File: src/rtl/dpram_fifo_ctrl.sv
// FIFO controller that turns a dual-port RAM (port A write, port B read) into a FIFO.
// Latency: a pushed word can be popped from the next cycle; rd_valid/rd_data follow an accepted pop by one cycle.
// Backpressure: push is refused while full (overflow sticks), pop is refused while empty (underflow sticks).
//
// Ports:
//   clk, reset                       rising-edge clock, synchronous active-high reset
//   wr_en, wr_data, full             push side
//   rd_en, rd_data, rd_valid, empty  pop side; rd_data holds its last value when rd_valid is low
//   count, overflow, underflow       occupancy (0..DEPTH) and sticky error flags
//   ram_*                            connections to the dual-port RAM (A = write, B = read)
module dpram_fifo_ctrl #(
   parameter int DATA_WIDTH = 8,
   parameter int ADDR_WIDTH = 8
) (
   input  logic                  clk,
   input  logic                  reset,
   input  logic                  wr_en,
   input  logic [DATA_WIDTH-1:0] wr_data,
   output logic                  full,
   input  logic                  rd_en,
   output logic [DATA_WIDTH-1:0] rd_data,
   output logic                  rd_valid,
   output logic                  empty,
   output logic [ADDR_WIDTH:0]   count,
   output logic                  overflow,
   output logic                  underflow,
   output logic                  ram_write_en_a,
   output logic [ADDR_WIDTH-1:0] ram_address_a,
   output logic [DATA_WIDTH-1:0] ram_data_in_a,
   output logic                  ram_write_en_b,
   output logic [ADDR_WIDTH-1:0] ram_address_b,
   output logic [DATA_WIDTH-1:0] ram_data_in_b,
   input  logic [DATA_WIDTH-1:0] ram_data_out_b
);

   // Count value meaning "full" (DEPTH = 2**ADDR_WIDTH, needs the extra MSB).
   localparam logic [ADDR_WIDTH:0]   CNT_FULL = {1'b1, {ADDR_WIDTH{1'b0}}};
   localparam logic [ADDR_WIDTH:0]   CNT_ONE  = (ADDR_WIDTH+1)'(1);
   localparam logic [ADDR_WIDTH-1:0] PTR_ONE  = ADDR_WIDTH'(1);

   logic [ADDR_WIDTH-1:0] wr_ptr;
   logic [ADDR_WIDTH-1:0] rd_ptr;
   logic [ADDR_WIDTH:0]   count_q;
   logic [DATA_WIDTH-1:0] rd_hold;
   logic                  push_ok;
   logic                  pop_ok;

   assign empty   = (count_q == '0);
   assign full    = (count_q == CNT_FULL);
   assign count   = count_q;
   assign push_ok = wr_en & ~full;
   assign pop_ok  = rd_en & ~empty;

   // Write path: the RAM must never see a write while reset is asserted.
   assign ram_write_en_a = push_ok & ~reset;
   assign ram_address_a  = wr_ptr;
   assign ram_data_in_a  = wr_data;

   // Read path: the RAM samples rd_ptr every edge, so on the edge that accepts a
   // pop it captures the head word, which is on data_out_b in the following cycle.
   assign ram_write_en_b = 1'b0;
   assign ram_address_b  = rd_ptr;
   assign ram_data_in_b  = '0;

   // data_out_b keeps changing as rd_ptr moves, so the last popped word is
   // captured to present a stable rd_data between pops.
   assign rd_data = rd_valid ? ram_data_out_b : rd_hold;

   always_ff @(posedge clk) begin
      if (reset) begin
         wr_ptr    <= '0;
         rd_ptr    <= '0;
         count_q   <= '0;
         rd_valid  <= 1'b0;
         rd_hold   <= '0;
         overflow  <= 1'b0;
         underflow <= 1'b0;
      end else begin
         if (push_ok) begin
            wr_ptr <= wr_ptr + PTR_ONE;
         end
         if (pop_ok) begin
            rd_ptr <= rd_ptr + PTR_ONE;
         end
         rd_valid <= pop_ok;
         if (rd_valid) begin
            rd_hold <= ram_data_out_b;
         end
         case ({push_ok, pop_ok})
            2'b10:   count_q <= count_q + CNT_ONE;
            2'b01:   count_q <= count_q - CNT_ONE;
            default: count_q <= count_q;
         endcase
         if (wr_en & full) begin
            overflow <= 1'b1;
         end
         if (rd_en & empty) begin
            underflow <= 1'b1;
         end
      end
   end

endmodule

File: config.mk
export PLATFORM = ihp-sg13g2
export DESIGN_NAME = dpram_fifo_ctrl
export DESIGN_NICKNAME = d
export VERILOG_FILES = /design/src/rtl/dpram_fifo_ctrl.sv
export SDC_FILE = /design/constraint.sdc
export NUM_CORES = 1
export LEC_CHECK = 0
export BUFFER_PORTS_ARGS = -buffer_cell sg13g2_buf_1
export CORE_MARGIN = 18
export CORE_UTILIZATION = 40
export DETAILED_ROUTE_END_ITERATION = 10
export GPL_TIMING_DRIVEN = 0
export PLACE_DENSITY = 0.65
export SLEW_MARGIN = 30
export SYNTH_ARGS = -nofsm -noshare
export SYNTH_HDL_FRONTEND = slang
export SYNTH_SLANG_ARGS = --single-unit
File: constraint.sdc
create_clock -name clk -period 1.37 [get_ports clk]
set_input_delay 0.137 -clock clk [delete_from_list [all_inputs] [get_ports clk]]
set_output_delay 0.137 -clock clk [all_outputs]
set_load 0.05 [all_outputs]
* Yosys cells after proc, flatten, opt, wreduce, memory -nomap -nowiden
Index checks and enable logic that the tools add are counted. Widths: inputs -> output; s select.
Operators by class: bitwise logic cells 8, add/subtract/negate cells 4, equality and inequality tests 3, reduce and logical (&&, ||, !) cells 2, mux-type cells 2
Operators with widths (count):
- $pmux 9 s2 | 1
- $add 8x1->8 const B | 2
- $add 9x1->9 const B | 1
- $eq 9x9->1 const B | 1
- $logic_not 9->1 | 1
- $sub 9x1->9 const B | 1
- $mux 8 | 1
- $and 1x1->1 | 5
- $not 1->1 | 3
- $eq 2x1->1 const B | 1
- $eq 2x2->1 const B | 1
- $reduce_bool 2->1 | 1
Storage, ports and cells: output and inout bits 56, word-level logic and storage cells 26, input bits 20, bits in registers 36

* Depth between registers and ports, before layout
Gate-level depths: netlist of the first run.
word-level depth 5, depth in mapped cells 8, mapped depth without buffers 6

* Worst setup path after synthesis of the first run
No wires, ideal clock.
path type register to register, start register count_q[1], in the netlist count[1], end register count_q[7], in the netlist count[7], buffers on the path 2, stages on the path, launching flop included 9, data required time 1.248 ns, library setup time 0.122 ns, slack -0.083 ns, period minus slack after synthesis 1.453 ns, data arrival time 1.331 ns, cell sequence dfrbpq_1 buf_16 nor4_2 nand3_1 buf_2 inv_2 nor4_2 nor2_1 mux2_1
Between the ends: cells in the longest elaborated chain, start to end 5, elaborated cells on any way between the ends 12, those cells by class add/sub (2); eq/ne (3); mux (1); bitwise (4); reduce/logical (2)
RTL lines:
- from (decl) | line 43 | logic [ADDR_WIDTH:0] count_q;
- from (signal assigned) | line 90 | 2'b10: count_q <= count_q + CNT_ONE;
- from (signal assigned) | line 91 | 2'b01: count_q <= count_q - CNT_ONE;
- from (signal assigned) | line 92 | default: count_q <= count_q;
- $logic_not 9->1 (*) | line 48 | assign empty = (count_q == '0);
- named net empty | line 23 | output logic empty,
- $not 1->1 (*) | line 52 | assign pop_ok = rd_en & ~empty;
- $and 1x1->1 (*) | line 52
- $eq 2x1->1 or $eq 2x2->1 (tied branches) | line 89 | case ({push_ok, pop_ok})
- $pmux 9 s2 or $reduce_bool 2->1 (tied branches)
The timed path passes the listed nets; every way through them passes the cells marked *. A chain may end at the register's enable or synchronous reset.

* Final worst setup path of the first run
start register count_q[0], in the netlist count[0], end output ram_write_en_a
Between the ends: cells in the longest elaborated chain, start to end 4
RTL lines:
- $eq 9x9->1 | line 49 | assign full = (count_q == CNT_FULL);
- $not 1->1 | line 51 | assign push_ok = wr_en & ~full;
- $and 1x1->1 | line 51
- $and 1x1->1 | line 55 | assign ram_write_en_a = push_ok & ~reset;
- to (decl) | line 27 | output logic ram_write_en_a,
Every way passes these cells.

==> results.yml, run 1 <==
run_status:
  status: "complete, no violations"
critical_path:
  cp_top_family: "buffers and inverters"
  r2r_end: "count[2]$_SDFFE_PP0P_"
  crit_path_max_incr_delay_ns: 0.20
  ff_to_ff_setup_slack_ns: 0.09
  cp_data_arrival_time_ns: 1.15
  category_of_the_worst_setup_path_capture_point: "output pin"
  cpMostUsedCell: "buf_8"
  path_cells: "buf_8 > nor4_2 > nand3_1 > buf_2 > buf_8 > nand2_2 > nor2_2 > buf_8"
  critical-path-slowest-cell: "dfrbpq_2"
  reg2regPathDepth: 6
  r2r_start: "count[2]$_SDFFE_PP0P_"
  cp_data_required_time_ns: 1.23
  timing_worst_setup_path_type: "reg -> out"
  critical_path.startpoint_type: "flip-flop"
  critPathBufInv: 4
  crit_path_max_fanout: 8
synthesis:
  yosysUniqueCellTypes: 32
  yosys_warnings: 1
  synth-main-ff-cell: "dfrbpq_1"
  synth_sequential_area_ratio_pct: 47.2
  post_synth.cell_area_avg_um2: 16.2
  synth_most_common_cell: "dfrbpq_1"
  cell_count_after_synthesis: 230
  library_cell_with_the_largest_summed_area_after_synthesis: "dfrbpq_1"
  synthesis.area_mm2: 0.00373
  synth_seq_cells: 36
  synth_common_cells: "36 x dfrbpq_1, 31 x nor2_1, 25 x buf_1"
  ys_top_cells_by_area: "dfrbpq_1 47%, nor2_1 6.0%, mux2_1 5.8%"
  synth.top_cell.area_share_pct: 47.2
timing:
  drv_fanout: 0
  slew_headroom_pct: 89.0
  max_freq_mhz: 779
  unrepaired_setup_endpoints_after_global_routing: "yes"
  min_period_ns: 1.28
  setup_viol_count_final: 0
  finalHoldWorstSlack_ns: 0.160
  final_worst_clock_skew_ns: 0.00691
  final-hold-violation-count: 0
  min_period_over_period_pct: 93.7
  drv_slew: 0
  tightest_slew_ns: 0.276
  setup_slack_ns: 0.0861
global_routing:
  grt_pass1_wl_um: 12200
  global_route.overflow_total: 0
  antenna_found_initial: 0
  pin_count_of_the_biggest_net_entering_global_routing: 9
  groute.usage.overall_pct: 6.31
  number_of_global_route_vias_before_repair: 1932
drt:
  routed_wire_length_per_instance_um: 21.2
  dr_total_vias: 1864
  route.detailed.drc: 0
  routedLengthmetal2_um: 4230
  metal3RoutedLength_um: 3280
  antenna_violating_nets_post_route: 0
  vias_per_cell: 5.00
  drt_first_iter_violations: 122
  route.final.wire_length_um: 7890
  firstDrtPassIters: 4
  dr_wl_metal4_um: 382
die:
  core_mm2: 0.00907
  initial_core_util_pct: 41.2
  dieArea_mm2: 0.0176
  ios: 76
  tapcells: 0
  die_w_um: 133
  die_h_um: 133
  rows: 25
layout:
  nets: 388
  finish.cell_count_without_fillers: 373
  share_of_cells_above_drive_strength_1_pct: 9.38
  areaGrowthSynthToFinish_pct: 33.1
  postLayoutCellArea_mm2: 0.00497
  antenna-diode-count: 0
pwr:
  power.share.combinational_pct: 41.5
  sequential_group_share_of_total_power_pct: 44.6
  cellLeakagePower_nw: 271
  pwr_density_cell_mw_per_mm2: 774
  internal_power_mw: 2.55
  ir_drop_mv: 8.56
  sw_frac_of_total_pct: 33.6
  p_switching_mw: 1.29
  clkPwrFrac_pct: 13.9
cts:
  clock-sinks: 36
  cts-buffers-inserted: 9
  cts_max_level: 3
  cts_tree: "done"
  source_to_sink_clock_delay_at_the_later_pin_of_the_worst_skew_pair_ns: 0.22
  clk_path_buf_depth: 2
  cts-root-buf: "buf_4"
  clk_pin_slew_worst_paths_ns: 0.04
place:
  placedInstanceArea_mm2: 0.00455
  port_buffer_cells: 58
  dp_hpwl_um: 5990
  routabilityCongestion: 0.493
  dp.cells: 341
  preCtsSetupSlack_ns: -0.176
min_path:
  hold-path-cell-count: 3
  hold_path_startpoint: "reset"
  worst_hold_path_type: "in -> reg"
  holdPathEnd: "count[2]$_SDFFE_PP0P_"
flow_run:
  maxCapViolations: 0
-- timing repair --
item / CTS / global route
setup buffers: 12 / 6
hold buffers: 0 / 0
setup endpoints to repair: 21 / 13
pin swaps: 8 / 11
cloned: 0 / 0
resized for setup: 21 / 13
-- through the flow --
stage	total power, mW	TNS (ns)	utilization (%)
detailed placement	3.07	-1.69	50.1
CTS	3.78	0	54.1
global placement	3.06	0	49.3
global route	4.05	-0.0439	54.8
finish	3.85	0	54.8
floorplan	2.79	0	-
-- cells by family after synthesis --
| kind of cell | share of synthesized area (%) |
|---|---|
| other | 0.389 |
| AO/OA/AOI/OAI | 6.02 |
| buffers and inverters | 8.45 |
| AND/OR/NAND/NOR | 25.9 |
| XOR/XNOR | 6.22 |
| flip-flops | 47.2 |
| multiplexers | 5.83 |
-- per-layer routing --
| layer | vias up | global-route usage (%) | part of all wire (%) |
|---|---|---|---|
| Metal5 | - | 0 | 0 |
| Metal4 | 0 | 0.378 | 4.8 |
| Metal3 | 57 | 9.43 | 42 |
| Metal2 | 775 | 16.4 | 54 |
| Metal1 | 1032 | - | - |
-- layout make-up --
| type | count | area, um^2 |
|---|---|---|
| clock buffers | 12 | 152 |
| clock inverters | 4 | 21.8 |
| flip-flops and latches | 36 | 1770 |
| inverters | 10 | 59.9 |
| plain buffers | 26 | 198 |
| repair buffers | 86 | 787 |
| tie cells | 45 | 327 |
| fillers | 552 | 4100 |
| multi-input cells | 154 | 1650 |
-- how the worst max path moves through the flow --
stage | from | endpoint | cells after the start
final | count[0]$_SDFFE_PP0P_ | ram_write_en_a | 8
after global routing | count[0]$_SDFFE_PP0P_ | ram_write_en_a | 8
after CTS | count[2]$_SDFFE_PP0P_ | ram_write_en_a | 9
after detailed placement | count[1]$_SDFFE_PP0P_ | ram_write_en_a | 9
after global placement | count[1]$_SDFFE_PP0P_ | count[7]$_SDFFE_PP0P_ | 8
after floorplan | count[1]$_SDFFE_PP0P_ | count[7]$_SDFFE_PP0P_ | 8
-- worst reg2reg max path: cells and delay by family (launching register included) --
family,cells,stage delay (ns)
mux,1,0.18
simple gates,2,0.39
flops,1,0.21
compound gates,2,0.30
buf+inv,1,0.09
-- registers in the layout, indices dropped and copies added (netlist names) --
register / cells
ram_address_b: 8
rd_valid: 1
underflow: 1
overflow: 1
count: 9
ram_address_a: 8
rd_hold: 8
-- power by group through the flow --
stage          sequential [mW]  clock (mW)  combinational (mW)
2_1_floorplan             1.89           0               0.892
3_3_place_gp              1.74           0                1.32
3_5_place_dp              1.73           0                1.35
4_1_cts                   1.71       0.556                1.51
5_1_grt                   1.73       0.604                1.72
6_report                  1.71       0.535                1.60
-- layout by cell type (no fill, tap or decap), types with 2 or more instances in the layout --
cell / count
a21o_1: 2
nor4_1: 2
a22oi_1: 2
tielo: 9
buf_8: 5
a21oi_1: 12
o21ai_1: 5
mux2_1: 12
or3_1: 2
nand4_1: 13
buf_1: 103
nor4_2: 3
xnor2_1: 8
dfrbpq_2: 5
inv_1: 13
nand2b_1: 3
buf_4: 10
tiehi: 36
and2_1: 4
buf_16: 2
xor2_1: 8
dfrbpq_1: 31
buf_2: 4
nor3_1: 7
nor2b_1: 13
or4_1: 2
nand2_1: 6
nand3_1: 13
nor2_1: 30
Note: power is estimated with default switching activity, not from simulation.
==> inputs of run 2 (changes only) <==
--- a/config.mk
+++ b/config.mk
@@ -8,6 +8,8 @@
 export BUFFER_PORTS_ARGS = -buffer_cell sg13g2_buf_1
 export CORE_MARGIN = 18
 export CORE_UTILIZATION = 40
+export CTS_BUF_LIST = sg13g2_buf_4
+export CTS_CLUSTER_DIAMETER = 30
 export DETAILED_ROUTE_END_ITERATION = 10
 export GPL_TIMING_DRIVEN = 0
 export PLACE_DENSITY = 0.65
==> run 2 against run 1 <==
  * Critical path depth did not move
  * Hold slack worse by 0.0015 ns
  * First-iteration DRC count is 0.82% lower
  * Clock skew grew 0.00083 ns
  * Final cell count is the same
  * Global-route usage is the same
  * Sequential share of layout area about the same
  * Sequential power is essentially flat
  * Combinational power hardly changed
  * Sequential cell count unchanged
==> results.yml, run 2 (synthesized netlist as in run 1, its figures left out) <==
cts:
  clk_pin_slew_worst_paths_ns: 0.04
  clk_path_buf_depth: 2
  source_to_sink_clock_delay_at_the_later_pin_of_the_worst_skew_pair_ns: 0.23
  clock-sinks: 36
  cts_tree: "done"
  cts-buffers-inserted: 9
  cts-root-buf: "buf_4"
  cts_max_level: 3
  cts_hold_buffers: 0
layout:
  share_of_cells_above_drive_strength_1_pct: 9.38
  nets: 388
  layout.core_utilization_pct: 54.7
  layout.cells.most_common_list: "100 x buf_1, 36 x tiehi, 31 x dfrbpq_1"
  areaGrowthSynthToFinish_pct: 33.0
  layout.cells.most_common: "buf_1"
  antenna-diode-count: 0
  largest_register_ff_count: 9
drt:
  metal3RoutedLength_um: 3260
  route.detailed.drc: 0
  route.final.wire_length_um: 7900
  vias_per_cell: 5.01
  dr_total_vias: 1870
  routedLengthmetal2_um: 4320
  routed_wire_length_per_instance_um: 21.2
  drt_first_iter_violations: 121
  antenna_violating_nets_post_route: 0
  dr_wl_metal4_um: 318
  top_layer: "Metal4"
  firstDrtPassIters: 4
critical_path:
  critPathBufInv: 4
  cp_data_arrival_time_ns: 1.15
  cpMostUsedCell: "buf_8"
  critical-path-slowest-cell: "dfrbpq_2"
  crit_path_max_fanout: 8
  path_cells: "buf_8 > nor4_2 > nand3_1 > buf_2 > buf_8 > nand2_2 > nor2_2 > buf_8"
  timing_worst_setup_path_type: "reg -> out"
  cp_data_required_time_ns: 1.23
  ff_to_ff_setup_slack_ns: 0.09
  category_of_the_worst_setup_path_capture_point: "output pin"
  crit_path_max_incr_delay_ns: 0.20
  critical_path.startpoint_type: "flip-flop"
  cp_top_family: "buffers and inverters"
pwr:
  cellLeakagePower_nw: 271
  pwr_density_cell_mw_per_mm2: 771
  total_power_mw: 3.83
  ir_drop_mv: 8.57
timing:
  max_freq_mhz: 778
  setup_viol_count_final: 0
  final_worst_clock_skew_ns: 0.00774
  slew_headroom_pct: 89.0
  tightest_slew_ns: 0.277
  unrepaired_setup_endpoints_after_global_routing: "yes"
  min_period_ns: 1.28
  final-hold-violation-count: 0
  drv_slew: 0
  min_period_over_period_pct: 93.8
  drv_fanout: 0
place:
  port_buffer_cells: 58
  routabilityCongestion: 0.493
  dp_hpwl_um: 5990
global_routing:
  grt_pass1_wl_um: 12200
  antenna_found_initial: 0
  pin_count_of_the_biggest_net_entering_global_routing: 9
  global_route.overflow_total: 0
  number_of_global_route_vias_before_repair: 1932
  groute.usage.overall_pct: 6.31
die:
  die_w_um: 133
  ios: 76
  rows: 25
  initial_core_util_pct: 41.2
  core_mm2: 0.00907
  die_h_um: 133
  tapcells: 0
  dieArea_mm2: 0.0176
min_path:
  worst_hold_path_type: "in -> reg"
run_status:
  status: "complete, no violations"
flow_run:
  maxCapViolations: 0
==> run 2: cell count changes in the layout (fill, tap and decap cells not counted) <==
cell,before,now
inv_1,13,16
buf_1,103,100
==> run 2: metrics by stage <==
| step | TNS (ns) | hold slack [ns] | cell area, um^2 | worst slack, ns | cells |
|---|---|---|---|---|---|
| 6_report | 0 | 0.158 | 4970 | 0.0852 | 373 |
| 5_1_grt | -0.0439 | 0.143 | 4970 | -0.0333 | 373 |
| 4_1_cts | 0 | 0.147 | 4900 | 0.00351 | 369 |
| 3_5_place_dp | -1.69 | 0.275 | 4550 | -0.176 | 341 |
| 3_3_place_gp | 0 | 0.271 | 4470 | 0.0147 | 331 |
| 2_1_floorplan | 0 | 0.294 | 4050 | 0.0000417 | 273 |
==> run 2: layer usage <==
metal,GRT usage [%],up-vias
Metal5,0,-
Metal4,0.378,0
Metal3,9.43,51
Metal2,16.4,786
Metal1,-,1033
==> run 2: path summary, 6_finish.rpt <==
check	startpoint	end	cells after the start
setup / recovery	count[0]$_SDFFE_PP0P_	ram_write_en_a	8
hold / removal	reset	count[2]$_SDFFE_PP0P_	3
setup reg to reg	count[2]$_SDFFE_PP0P_	count[2]$_SDFFE_PP0P_	6
hold reg to reg	overflow$_SDFFE_PP0P_	overflow$_SDFFE_PP0P_	2
==> run 2: area by class of cell <==
| cell class | count | area (um^2) |
|---|---|---|
| fill | 553 | 4110 |
| sequential | 36 | 1770 |
| multi-input combinational | 154 | 1650 |
| timing repair buffer | 86 | 787 |
| tie | 45 | 327 |
| buffer | 26 | 198 |
| clock buffer | 9 | 131 |
| inverter | 10 | 59.9 |
| clock inverter | 7 | 38.1 |
==> run 2: worst min-delay path: cells and delay by family <==
kind,cells,cell delay (ns)
mux,1,0.10
simple gates,1,0.04
buf+inv,1,0.07
==> run 2: power by group <==
part | total [mW] | internal [mW] | switching (mW)
registers | 1.71 | 1.64 | 0.0794
logic | 1.60 | 0.644 | 0.952
clock network | 0.518 | 0.256 | 0.262
==> run 2: timing repair <==
item | 4_1_cts | 5_1_grt
endpoints found under the setup margin | 21 | 13
gates resized for setup | 21 | 13
pin swaps | 8 | 11
setup buffers | 12 | 6
hold endpoints to repair | 0 | 0
